$ cat src/rtl/seg_scan_ctrl_pkg.sv
// -----------------------------------------------------------------------------
// seg_scan_ctrl_pkg
//   Shared definitions for the multiplexed seven-segment scan controller.
//   - scan_state_t : scan FSM states (IDLE, LIT, GAP)
//   - SEG_TABLE    : hex nibble -> active-high segment pattern, bit6=a .. bit0=g
// -----------------------------------------------------------------------------
package seg_scan_ctrl_pkg;

    typedef enum logic [1:0] {
        IDLE = 2'd0,
        LIT  = 2'd1,
        GAP  = 2'd2
    } scan_state_t;

    localparam logic [6:0] SEG_TABLE [16] = '{
        7'h7E, 7'h30, 7'h6D, 7'h79,
        7'h33, 7'h5B, 7'h5F, 7'h70,
        7'h7F, 7'h7B, 7'h77, 7'h1F,
        7'h4E, 7'h3D, 7'h4F, 7'h47
    };

endpackage

$ cat src/rtl/seg_scan_ctrl_decode.sv
// -----------------------------------------------------------------------------
// seg_hex_decode
//   Combinational hex-nibble to seven-segment decoder.
//   Ports:
//     hex : in  [3:0]  nibble to display
//     seg : out [6:0]  active-high segments, bit6=a .. bit0=g
// -----------------------------------------------------------------------------
module seg_hex_decode
    import seg_scan_ctrl_pkg::*;
(
    input  logic [3:0] hex,
    output logic [6:0] seg
);

    assign seg = SEG_TABLE[hex];

endmodule

$ cat src/rtl/seg_scan_ctrl.sv
// -----------------------------------------------------------------------------
// seg_scan_ctrl
//   Time-multiplexed scan controller for an N_DIG-digit seven-segment display.
//   Each digit is lit for DIV cycles, followed by DEAD all-off cycles (skipped
//   when DEAD=0). New display values arrive through a valid/ready handshake
//   and are only applied at a frame start, so a frame never mixes values.
//
//   Handshake: a transfer happens on any rising edge where wr_valid and
//   wr_ready are both 1. wr_valid may be held or dropped freely; wr_ready is
//   low while a value waits in the pending register and returns high the
//   cycle after that value is copied to the active register.
//
//   Ports:
//     clk      : in   clock, rising edge
//     reset    : in   synchronous, active-high
//     en       : in   display enable (0 forces IDLE on the next edge)
//     blank_lz : in   leading-zero blanking enable
//     wr_valid : in   new display value offered
//     wr_ready : out  value can be accepted
//     wr_data  : in   [4*N_DIG-1:0] hex digits, digit 0 in bits [3:0]
//     an       : out  [N_DIG-1:0] active-low digit selects (registered)
//     seg      : out  [6:0] active-high segments (registered)
// -----------------------------------------------------------------------------
module seg_scan_ctrl
    import seg_scan_ctrl_pkg::*;
#(
    parameter int N_DIG = 4,
    parameter int DIV   = 50000,
    parameter int DEAD  = 16
) (
    input  logic               clk,
    input  logic               reset,
    input  logic               en,
    input  logic               blank_lz,
    input  logic               wr_valid,
    output logic               wr_ready,
    input  logic [4*N_DIG-1:0] wr_data,
    output logic [N_DIG-1:0]   an,
    output logic [6:0]         seg
);

    localparam int CMAX      = (DIV > DEAD) ? DIV : DEAD;
    localparam int CW        = (CMAX > 1) ? $clog2(CMAX) : 1;
    localparam int DW        = (N_DIG > 1) ? $clog2(N_DIG) : 1;
    localparam int DIV_LAST  = (DIV > 0) ? DIV - 1 : 0;
    localparam int DEAD_LAST = (DEAD > 0) ? DEAD - 1 : 0;

    scan_state_t        state, nxt_state;
    logic [DW-1:0]      digit, nxt_digit, digit_inc;
    logic [CW-1:0]      cnt, nxt_cnt;
    logic [4*N_DIG-1:0] active, pending, nxt_active;
    logic               pend_valid;
    logic               frame_start, copy;
    logic [3:0]         nib;
    logic [DW-1:0]      hi_nz;
    logic               blank;
    logic [6:0]         dec_seg;
    logic [N_DIG-1:0]   nxt_an;
    logic [6:0]         nxt_seg;

    assign wr_ready  = !pend_valid;
    assign digit_inc = (digit == DW'(N_DIG - 1)) ? '0 : digit + 1'b1;

    // Next-state logic
    always_comb begin
        nxt_state = state;
        nxt_digit = digit;
        nxt_cnt   = cnt;
        case (state)
            IDLE: begin
                nxt_state = LIT;
                nxt_digit = '0;
                nxt_cnt   = '0;
            end
            LIT: begin
                if (cnt == CW'(DIV_LAST)) begin
                    nxt_cnt = '0;
                    if (DEAD == 0) begin
                        nxt_digit = digit_inc;
                    end else begin
                        nxt_state = GAP;
                    end
                end else begin
                    nxt_cnt = cnt + 1'b1;
                end
            end
            GAP: begin
                if (cnt == CW'(DEAD_LAST)) begin
                    nxt_state = LIT;
                    nxt_digit = digit_inc;
                    nxt_cnt   = '0;
                end else begin
                    nxt_cnt = cnt + 1'b1;
                end
            end
            default: begin
                nxt_state = IDLE;
                nxt_digit = '0;
                nxt_cnt   = '0;
            end
        endcase
        // Disable wins over everything; re-enable always restarts at digit 0.
        if (!en) begin
            nxt_state = IDLE;
            nxt_digit = '0;
            nxt_cnt   = '0;
        end
    end

    // A frame starts on any edge that lands in LIT for digit 0 from somewhere
    // other than the middle of that same slot (covers DEAD=0, N_DIG=1 wrap).
    assign frame_start = (nxt_state == LIT) && (nxt_digit == '0) &&
                         ((state != LIT) || (cnt == CW'(DIV_LAST)));
    assign copy        = pend_valid && ((state == IDLE) || frame_start);
    assign nxt_active  = copy ? pending : active;

    // Outputs are registered, so decode from the value and digit that will be
    // current after this edge.
    always_comb begin
        nib   = 4'h0;
        hi_nz = '0;
        for (int i = 0; i < N_DIG; i++) begin
            if (nxt_digit == DW'(i)) nib = nxt_active[i*4 +: 4];
            if (nxt_active[i*4 +: 4] != 4'h0) hi_nz = DW'(i);
        end
    end

    // Digit 0 is never above hi_nz, so it is never blanked.
    assign blank = blank_lz && (nxt_digit > hi_nz);

    seg_hex_decode u_decode (
        .hex (nib),
        .seg (dec_seg)
    );

    always_comb begin
        nxt_an  = '1;
        nxt_seg = '0;
        if (nxt_state == LIT && !blank) begin
            for (int i = 0; i < N_DIG; i++) begin
                if (nxt_digit == DW'(i)) nxt_an[i] = 1'b0;
            end
            nxt_seg = dec_seg;
        end
    end

    always_ff @(posedge clk) begin
        if (reset) begin
            state      <= IDLE;
            digit      <= '0;
            cnt        <= '0;
            active     <= '0;
            pending    <= '0;
            pend_valid <= 1'b0;
            an         <= '1;
            seg        <= '0;
        end else begin
            state  <= nxt_state;
            digit  <= nxt_digit;
            cnt    <= nxt_cnt;
            an     <= nxt_an;
            seg    <= nxt_seg;
            active <= nxt_active;
            // copy needs pend_valid=1 and capture needs pend_valid=0, so the
            // two never collide on one edge.
            if (copy) begin
                pend_valid <= 1'b0;
            end else if (wr_valid && !pend_valid) begin
                pending    <= wr_data;
                pend_valid <= 1'b1;
            end
        end
    end

endmodule

$ cat config.mk
export PLATFORM = ihp-sg13g2
export DESIGN_NAME = seg_scan_ctrl
export DESIGN_NICKNAME = d
export VERILOG_FILES = /design/src/rtl/seg_scan_ctrl_pkg.sv /design/src/rtl/seg_scan_ctrl_decode.sv /design/src/rtl/seg_scan_ctrl.sv
export SDC_FILE = /design/constraint.sdc
export NUM_CORES = 1
export LEC_CHECK = 0
export BUFFER_PORTS_ARGS = -buffer_cell sg13g2_buf_2
export CAP_MARGIN = 0
export CELL_PAD_IN_SITES_DETAIL_PLACEMENT = 0
export CELL_PAD_IN_SITES_GLOBAL_PLACEMENT = 1
export CORE_MARGIN = 35
export CORE_UTILIZATION = 39
export CTS_CLUSTER_DIAMETER = 60
export CTS_CLUSTER_SIZE = 5
export DETAILED_ROUTE_END_ITERATION = 6
export GPL_TIMING_DRIVEN = 0
export PLACE_DENSITY_LB_ADDON = 0.1
export SKIP_LAST_GASP = 1
export SLEW_MARGIN = 20
export SYNTH_ARGS = -nofsm -noshare
export SYNTH_HDL_FRONTEND = slang
export SYNTH_SLANG_ARGS = --single-unit
$ cat constraint.sdc
create_clock -name clk -period 3.47 [get_ports clk]
set_input_delay 0.694 -clock clk [delete_from_list [all_inputs] [get_ports clk]]
set_output_delay 0.694 -clock clk [all_outputs]
set_load 0.01 [all_outputs]
# After elaboration in Yosys (flattened, before gate mapping)
# Memory sizes are Yosys's and may differ from the RTL's. A register that Yosys moved wholly into a read port is not among the register bits.
# Index checks and enable logic that the tools add are counted.
# totals
elab_cells	67
mem_bits_ro	112
register_bits	57
ramBits	0
latchBits	0
output_inout_bits	12
memories	1
inputBits	21
# memory_table
name	words	word_bits	read_ports	rd_ports_with_merged_regs	wr	line	rtl
(name not given)	16	7	1	1	0	seg_scan_ctrl_decode.sv:15	assign seg = SEG_TABLE[hex];
# classes
bitwise_logic	4
shift	0
addsub	2
n_lt_le_gt_ge	1
n_mul	0
eq_ne	10
div	0
muxes	23
reduce_logical	19
# op_table
operator	n
$mux 16	3
$pmux 16 s2	1
$add 16x1->16 const B	1
$eq 16x16->1 const B	1
$eq 16x4->1 const B	1
$mux 2	8
$mux 4	4
$reduce_bool 4->1	3
$eq 2x2->1 const B	4
$eq 2x1->1 const B	3
$logic_and 1x1->1	6
$pmux 2 s3	1
$reduce_or 2->1	3
$mux 1	5
$not 4->5	1
$logic_not 2->1	2
$pmux 2 s2	1
$not 1->1	3
$add 2x1->2 const B	1
$gt 2x2->1	1
$logic_not 1->1	2
$logic_or 1x1->1	2
$ne 2x1->1 const B	1
$reduce_and 2->1	1

# Logic depth before layout (Yosys ltp)
# Gate-level depths: netlist of the first run.
# logic_depth
word_depth	21
mapped_depth	11

# Hierarchy
# From an unflattened synthesis of the first run, not the netlist that was laid out.
# hier_totals
hier_cells	386
area_unflattened_um2	6286.6
# modules_own_cells
module	area_per_inst_um2	n_inst	cells_per_inst
seg_scan_ctrl	5884.0	1	354
seg_hex_decode	402.6	1	32

# Worst setup path after synthesis of the first run
# No wires, ideal clock.
# synth_timing
path_kind	input -> register
startpoint	input port en
endpoint	register seg[5]
stages	9
setup_ns	0.138
t_arrival_ns	1.912
path_slack_ns	1.420
path_cell_list	nand3b_1 -> nor4_2 -> a21oi_2 -> mux2_2 -> mux4_1 -> buf_4 -> and3_1 -> a21o_1 -> a221oi_1
# synth_via
elab_chain_cells	17
# synth_rtl
element	line	rtl
from (decl)	seg_scan_ctrl.sv:33	input logic en,
$mux 2	seg_scan_ctrl.sv:103	if (!en) begin
$eq 2x1->1 or $logic_not 2->1 (tied branches)	seg_scan_ctrl.sv:112, seg_scan_ctrl.sv:139, seg_scan_ctrl.sv:123	
$logic_and 1x1->1 (2 in series)	seg_scan_ctrl.sv:112	assign frame_start = (nxt_state == LIT) && (nxt_digit == '0) &&
$logic_or 1x1->1	seg_scan_ctrl.sv:114	assign copy = pend_valid && ((state == IDLE) || frame_start);
$logic_and 1x1->1	seg_scan_ctrl.sv:114	
$mux 16	seg_scan_ctrl.sv:115	assign nxt_active = copy ? pending : active;
$reduce_bool 4->1	seg_scan_ctrl.sv:124	if (nxt_active[i*4 +: 4] != 4'h0) hi_nz = DW'(i);
$mux 1	seg_scan_ctrl.sv:124	
$mux 2 (2 in series)	seg_scan_ctrl.sv:124	
$gt 2x2->1	seg_scan_ctrl.sv:129	assign blank = blank_lz && (nxt_digit > hi_nz);
$logic_and 1x1->1	seg_scan_ctrl.sv:129	
$logic_not 1->1	seg_scan_ctrl.sv:139	if (nxt_state == LIT && !blank) begin
$logic_and 1x1->1	seg_scan_ctrl.sv:139	
$not 1->1 (no source line)	n/a	
$reduce_or 2->1 (no source line)	n/a	
to (decl)	seg_scan_ctrl.sv:39	output logic [6:0] seg
# Parallel ways exist; a longest one is shown, timed or not.
# A chain may end at the register's enable or synchronous reset.

# Worst setup path in the final report of the first run
# layout_timing
startpoint	register state[0]
endpoint	register seg[6]
# layout_via
elab_chain_cells	19
# layout_rtl
element	line	rtl
from (decl)	seg_scan_ctrl.sv:48	scan_state_t state, nxt_state;
from (signal assigned)	seg_scan_ctrl.sv:158	state <= nxt_state;
$eq 2x2->1 (tied with other cells)	seg_scan_ctrl.sv:69	case (state)
$pmux 2 s3 or $pmux 2 s2 (tied branches)	seg_scan_ctrl.sv:69	
$mux 2	seg_scan_ctrl.sv:103	
$eq 2x1->1 or $logic_not 2->1 (tied branches)	seg_scan_ctrl.sv:112, seg_scan_ctrl.sv:139, seg_scan_ctrl.sv:123	
$logic_and 1x1->1 (2 in series)	seg_scan_ctrl.sv:112	
$logic_or 1x1->1	seg_scan_ctrl.sv:114	
$logic_and 1x1->1	seg_scan_ctrl.sv:114	
$mux 16	seg_scan_ctrl.sv:115	
$reduce_bool 4->1	seg_scan_ctrl.sv:124	
$mux 1	seg_scan_ctrl.sv:124	
$mux 2 (2 in series)	seg_scan_ctrl.sv:124	
$gt 2x2->1	seg_scan_ctrl.sv:129	
$logic_and 1x1->1	seg_scan_ctrl.sv:129	
$logic_not 1->1	seg_scan_ctrl.sv:139	
$logic_and 1x1->1	seg_scan_ctrl.sv:139	
$not 1->1 (no source line)	n/a	
$reduce_or 2->1 (no source line)	n/a	
# Parallel ways exist; a longest one is shown, timed or not.

==> flow_metrics.env, run 1 <==
export IMPL_status="finished with violations"
export IMPL_failed_checks="fanout limit"
export IMPL_grt_start_max_net_pins=17
export IMPL_rsz0062_at_grt="false"
export IMPL_die_width_um=196
export IMPL_crit_buf_inv=6
export IMPL_grt_pass1_wl_mm=19.2
export IMPL_min_period_ns=2.24
export IMPL_die_area_mm2=0.0385
export IMPL_clock_skew_ns=0.00508
export IMPL_hold_ws_ns=0.294
export IMPL_finalHoldViolations=0
export IMPL_htreeDepth=4
export IMPL_start_util_pct=40.8
export IMPL_cp_slowest_cell="mux4_1"
export IMPL_route_detailed_drc=0
export IMPL_postLayoutCoreUtil_pct=49.0
export IMPL_firstDrtPassIters=4
export IMPL_peakVddDrop_mv=6.43
export IMPL_synthTopCellsByCount="nand2_1 (83), dfrbpq_1 (64), a21oi_1 (37)"
export IMPL_cts_sinks=64
export IMPL_syn_area_mm2=0.00621
export IMPL_worstPathCellList="buf_1 -> nor2b_1 -> buf_2 -> buf_1 -> nand4_1 -> mux2_1 -> a21o_1 -> buf_4 -> mux4_1 -> buf_4 -> buf_1 -> xor2_1 -> and3_1 -> nor4_2"
export IMPL_critical_path_top_delay_family="buffers and inverters"
export IMPL_clkLatencyLatePin_ns=0.34
export IMPL_synthFlopType="dfrbpq_1"
export IMPL_crit_arrival_ns=2.44
export IMPL_ys_warnings_count=1
export IMPL_drtIter0Drc=114
export IMPL_cts_root_buf="buf_4"
export IMPL_drv_slew=0
export IMPL_die_h_um=196
export IMPL_gp_congestion=0.499
export IMPL_cts_tree="built"
export IMPL_cts_made_buffers=17
export IMPL_holdBufCountCts=0
export IMPL_holdCritPathClass="register to register"
export IMPL_fmax_mhz=446
export IMPL_synth_area_leaders="dfrbpq_1 (50%), nand2_1 (9.7%), a21oi_1 (5.4%)"
export IMPL_routed_wl_mm=12.1
export IMPL_routedWlPerCell_um=24.0
export IMPL_setup_viol_count_final=0
export IMPL_clk_pin_slew_ns=0.03
export IMPL_r2r_slack_ns=1.23
export IMPL_finalSetupTns_ns=0
export IMPL_slowest_delay_ns=0.25
export IMPL_drive_gt1_share_pct=14.1
export IMPL_worst_pin_slew_ns=0.405
export IMPL_synth_most_common_cell="nand2_1"
export IMPL_worstSetupStartpointType="register"
export IMPL_via_per_inst=5.69
export IMPL_vias=2869
export IMPL_synth_top_area_cell="dfrbpq_1"
export IMPL_crit_required_ns=3.67
export IMPL_area_growth_pct=20.1
export IMPL_place_hpwl_mm=9.56
export IMPL_ios=33
export IMPL_cts_setup_buffers=0
export IMPL_power_density_mw_per_mm2=226
export IMPL_coreArea_mm2=0.0152
export IMPL_cap_violations=0
export IMPL_grt_usage_pct=4.37
export IMPL_ys_seq_area_share_pct=50.5
export IMPL_fin_crit_sh_pct=64.6
export IMPL_metal3_length_mm=5.47
export IMPL_nWellTaps=0
export IMPL_diodes=0
export IMPL_cp_end_kind="register"
export IMPL_postSynthAreaPerCell_um2=16.5
export IMPL_grt_pass1_vias=2941
export IMPL_ant_nets=0
export IMPL_yosys_area_top_type_share_pct=50.5
export IMPL_ys_types=36
export IMPL_drv_fanout=1
export IMPL_cpMostUsedCell="buf_1"
export IMPL_antenna_found_initial=0
export IMPL_fin_area_mm2=0.00746
export IMPL_power_leakage_nw=512
export IMPL_cp_max_fo=8
export IMPL_slew_headroom_pct=83.8
export IMPL_synth_seq_cells=64
export IMPL_clock_path_buffers=2
export IMPL_top_layer_used="Metal4"
export IMPL_cts_resized=0
export IMPL_critPathKind="register to register"
export IMPL_dr_wl_metal4_um=147
export IMPL_place_area_mm2=0.00706
export IMPL_syn_inst=377
export IMPL_std_cell_rows=32
export IMPL_portBuffers=31
export IMPL_nets=527
export IMPL_overflow=0
export IMPL_wl_metal2_mm=6.46
-- power breakdown --
part / switching, mW / internal [mW]
clock: 0.204 / 0.347
sequential: 0.00879 / 1.02
combinational: 0.0645 / 0.0443
-- sequential cells by signal (all words and copies together), names as in the netlist --
register    cells
an              4
cnt            16
pending        16
seg             7
pend_valid      1
state           2
digit           2
active         16
-- layout by cell type (no fill, tap or decap), types with 3 or more instances in the layout --
master	n
a22oi_1	3
and2_1	7
nor2b_1	8
nor3_1	6
buf_1	27
nor2_1	34
nor4_2	5
buf_8	16
nand2_1	83
mux2_2	4
buf_2	34
buf_4	5
and3_1	3
nand3_1	12
tiehi	64
or2_1	3
dfrbpq_1	64
nor4_1	7
xor2_1	10
xnor2_1	7
nand3b_1	3
o21ai_1	11
mux2_1	7
a21o_1	5
nand2b_1	3
nand4_1	6
a221oi_1	8
a21oi_1	37
inv_1	10
-- cells by family (layout without fill, tap and decap cells) --
family | after synthesis | after routing | synth area share (%)
AOI/OAI and AO/OA | 65 | 65 | 10.7
DFF | 64 | 64 | 50.5
xor gates and xnor gates | 17 | 17 | 3.97
muxes | 13 | 13 | 4.56
other | 1 | 64 | 0.117
buffers and inverters | 28 | 92 | 3.54
and+or+nand+nor | 189 | 189 | 26.7
-- routing by layer --
| layer | vias up | global-route usage, % |
|---|---|---|
| Metal1 | 1540 | - |
| Metal2 | 1282 | 10.4 |
| Metal3 | 47 | 7.33 |
| Metal4 | 0 | 0 |
| Metal5 | - | 0 |
-- cell type report --
cell class,instances,area [µm²]
Clock buffer,17,392
Fill cell,922,7760
Sequential cell,64,3140
Inverter,10,54.4
Buffer,18,165
Timing Repair Buffer,47,397
Multi-Input combinational cell,284,2850
Tie cell,64,464
-- metrics by stage --
stage	cells	total power, mW	worst slack (ns)
after floorplan	440	1.10	1.42
after global placement	471	1.14	1.07
after detailed placement	487	1.15	0.911
after CTS	504	1.70	1.23
after global routing	504	1.75	1.05
final	504	1.69	1.23
-- worst reg2reg max path, stage by stage (launching register included) --
cell and delay (ns):
dfrbpq_1 0.18, buf_1 0.13, nor2b_1 0.11, buf_2 0.11, buf_1 0.16, nand4_1 0.14
mux2_1 0.15, a21o_1 0.11, buf_4 0.10, mux4_1 0.25, buf_4 0.13, buf_1 0.16
xor2_1 0.12, and3_1 0.12, nor4_2 0.14
-- path summary, 6_finish.rpt --
path                   from   endpoint  depth (start not counted)
setup / recovery   state[0]     seg[6]                         14
hold / removal    active[3]  active[3]                          2
hold reg to reg   active[3]  active[3]                          2
setup reg to reg   state[0]     seg[6]                         14
Power figures use the tool's default switching activity.
==> inputs of run 2 (changes only) <==
- clock period: 3.47 -> 2.1 ns (I/O delays scaled with it)
==> run 2 against run 1 <==
Fmax is 13% higher; wire length grew 1.3%; global-route usage about the same; cell count rose by 2.8%; die area did not move; the flow still finishes with violations (fanout limit); critical endpoint unchanged; combinational power rose by 70%; via count increased by 0.49%; highest routed layer unchanged.
==> flow_metrics.env, run 2 (synthesized netlist as in run 1, its figures left out) <==
export IMPL_htreeDepth=4
export IMPL_drtIter0Drc=130
export IMPL_metal3_length_mm=5.50
export IMPL_dr_wl_metal4_um=121
export IMPL_clkLatencyLatePin_ns=0.34
export IMPL_routedWlPerCell_um=23.6
export IMPL_cts_sinks=64
export IMPL_grt_start_max_net_pins=17
export IMPL_crit_arrival_ns=2.18
export IMPL_switchingPower_mw=0.458
export IMPL_final_cells=518
export IMPL_grt_pass1_wl_mm=19.3
export IMPL_layout_cells_most_common="nand2_1"
export IMPL_antenna_found_initial=0
export IMPL_cts_tree="built"
export IMPL_fin_ws_ns=0.120
export IMPL_nets=541
export IMPL_fmax_mhz=505
export IMPL_worstSetupStartpointType="register"
export IMPL_area_growth_pct=22.6
export IMPL_ios=33
export IMPL_seqPwrFrac_pct=60.8
export IMPL_final_cell_mix="nand2_1 (83), tiehi (64), dfrbpq_1 (60), buf_2 (36), a21oi_1 (36)"
export IMPL_clock_skew_ns=0.00632
export IMPL_status="finished with violations"
export IMPL_cts_root_buf="buf_4"
export IMPL_clock_path_buffers=2
export IMPL_slew_headroom_pct=83.6
export IMPL_peakVddDrop_mv=9.29
export IMPL_cp_end_kind="register"
export IMPL_via_per_inst=5.57
export IMPL_diodes=0
export IMPL_min_period_ns=1.98
export IMPL_cp_max_fo=8
export IMPL_std_cell_rows=32
export IMPL_power_leakage_nw=501
export IMPL_nWellTaps=0
export IMPL_finalHoldViolations=0
export IMPL_vias=2883
export IMPL_start_util_pct=40.8
export IMPL_power_density_mw_per_mm2=367
export IMPL_hold_ws_ns=0.254
export IMPL_holdCritPathClass="input pin to register"
export IMPL_die_h_um=196
export IMPL_routed_wl_mm=12.2
export IMPL_wl_metal2_mm=6.62
export IMPL_gp_congestion=0.499
export IMPL_route_detailed_drc=0
export IMPL_intPower_mw=2.33
export IMPL_grt_pass1_vias=2954
export IMPL_worstPathCellList="nor2b_2 -> buf_2 -> buf_4 -> nand4_1 -> mux2_1 -> a21o_1 -> buf_4 -> mux4_1 -> buf_4 -> buf_4 -> xor2_1 -> and3_1 -> nor4_2"
export IMPL_drive_gt1_share_pct=16.2
export IMPL_dpl_worst_slack_ns=-0.185
export IMPL_setup_viol_count_final=0
export IMPL_place_hpwl_mm=9.56
export IMPL_combinationalPowerShare_pct=6.6
export IMPL_worst_pin_slew_ns=0.410
export IMPL_critPathKind="register to register"
export IMPL_pwr_share_clk_pct=32.6
export IMPL_clk_pin_slew_ns=0.03
export IMPL_firstDrtPassIters=4
export IMPL_drv_slew=0
export IMPL_crit_required_ns=2.30
export IMPL_cap_violations=0
export IMPL_coreArea_mm2=0.0152
export IMPL_top_regs="active: 16 flops, cnt: 16 flops, pending: 16 flops"
export IMPL_cts_made_buffers=17
export IMPL_cpMostUsedCell="buf_4"
export IMPL_die_area_mm2=0.0385
export IMPL_fin_crit_sh_pct=94.3
export IMPL_slowest_delay_ns=0.26
export IMPL_sw_frac_of_total_pct=16.4
export IMPL_overflow=0
export IMPL_place_inst=487
export IMPL_die_width_um=196
export IMPL_portBuffers=31
export IMPL_cp_slowest_cell="mux4_1"
export IMPL_failed_checks="fanout limit"
export IMPL_ant_nets=0
export IMPL_grt_usage_pct=4.39
export IMPL_drv_fanout=1
run 2: cell types whose count changed in the layout (fill, tap and decap cells not counted):
cell,before,now
nor2b_2,1,2
a21oi_1,37,36
buf_1,27,35
nor2b_1,8,7
buf_4,5,9
nor2_1,34,33
dfrbpq_2,0,4
buf_2,34,36
dfrbpq_1,64,60
a21oi_2,1,2
nor2_2,0,1
run 2: path summary, 6_finish.rpt:
| path | slack [ns] | to | startpoint | cells past startpoint |
|---|---|---|---|---|
| hold / removal | 0.25 | pending[14] | wr_data[14] | 3 |
| hold reg to reg | 0.28 | cnt[0] | cnt[0] | 1 |
| setup / recovery | 0.12 | seg[6] | state[1] | 13 |
| setup reg to reg | 0.12 | seg[6] | state[1] | 13 |
run 2: worst max-delay path: cells and delay by family (launching register included):
kind                      cells  cell delay, ns
AOI/OAI and AO/OA             1            0.11
and+or+nand+nor               4            0.49
DFF                           1            0.23
buffers and inverters         5            0.54
muxes                         2            0.41
xor gates and xnor gates      1            0.08
run 2: layout make-up:
type / count / area [µm²]
tie: 64 / 464
buffer: 18 / 165
inverter: 10 / 54.4
clock buffer: 17 / 392
timing repair buffer: 61 / 532
multi-input combinational: 284 / 2860
sequential: 64 / 3140
fill: 928 / 7600
run 2: what timing repair did:
action,CTS,global route
setup buffers,5,9
hold buffers,0,0
gates cloned,0,0
endpoints found under the hold margin,0,0
pin swaps,1,7
endpoints found under the setup margin,7,8
resized for setup,6,8
run 2: metrics by stage:
step           instance area (µm²)  power (mW)  setup TNS (ns)  util (%)
4_1_cts                       7510        2.82               0      49.4
3_5_place_dp                  7060        1.89          -0.892      46.4
5_1_grt                       7610        2.90        -0.00510      50.0
6_report                      7610        2.79               0      50.0
3_3_place_gp                  6950        1.88         -0.0558      45.7
2_1_floorplan                 6670        1.83               0         -
run 2: routing by layer:
layer | part of all wire [%] | global-route usage [%] | up-vias
Metal4 | 0.99 | 0 | 0
Metal5 | 0 | 0 | -
Metal2 | 54 | 10.5 | 1276
Metal3 | 45 | 7.36 | 39
Metal1 | - | - | 1568
run 2: power groups by stage:
stage / logic [mW] / clock network (mW) / registers, mW
3_5_place_dp: 0.179 / 0 / 1.71
6_report: 0.185 / 0.910 / 1.70
2_1_floorplan: 0.114 / 0 / 1.71
5_1_grt: 0.209 / 0.986 / 1.70
3_3_place_gp: 0.167 / 0 / 1.71
4_1_cts: 0.182 / 0.936 / 1.70
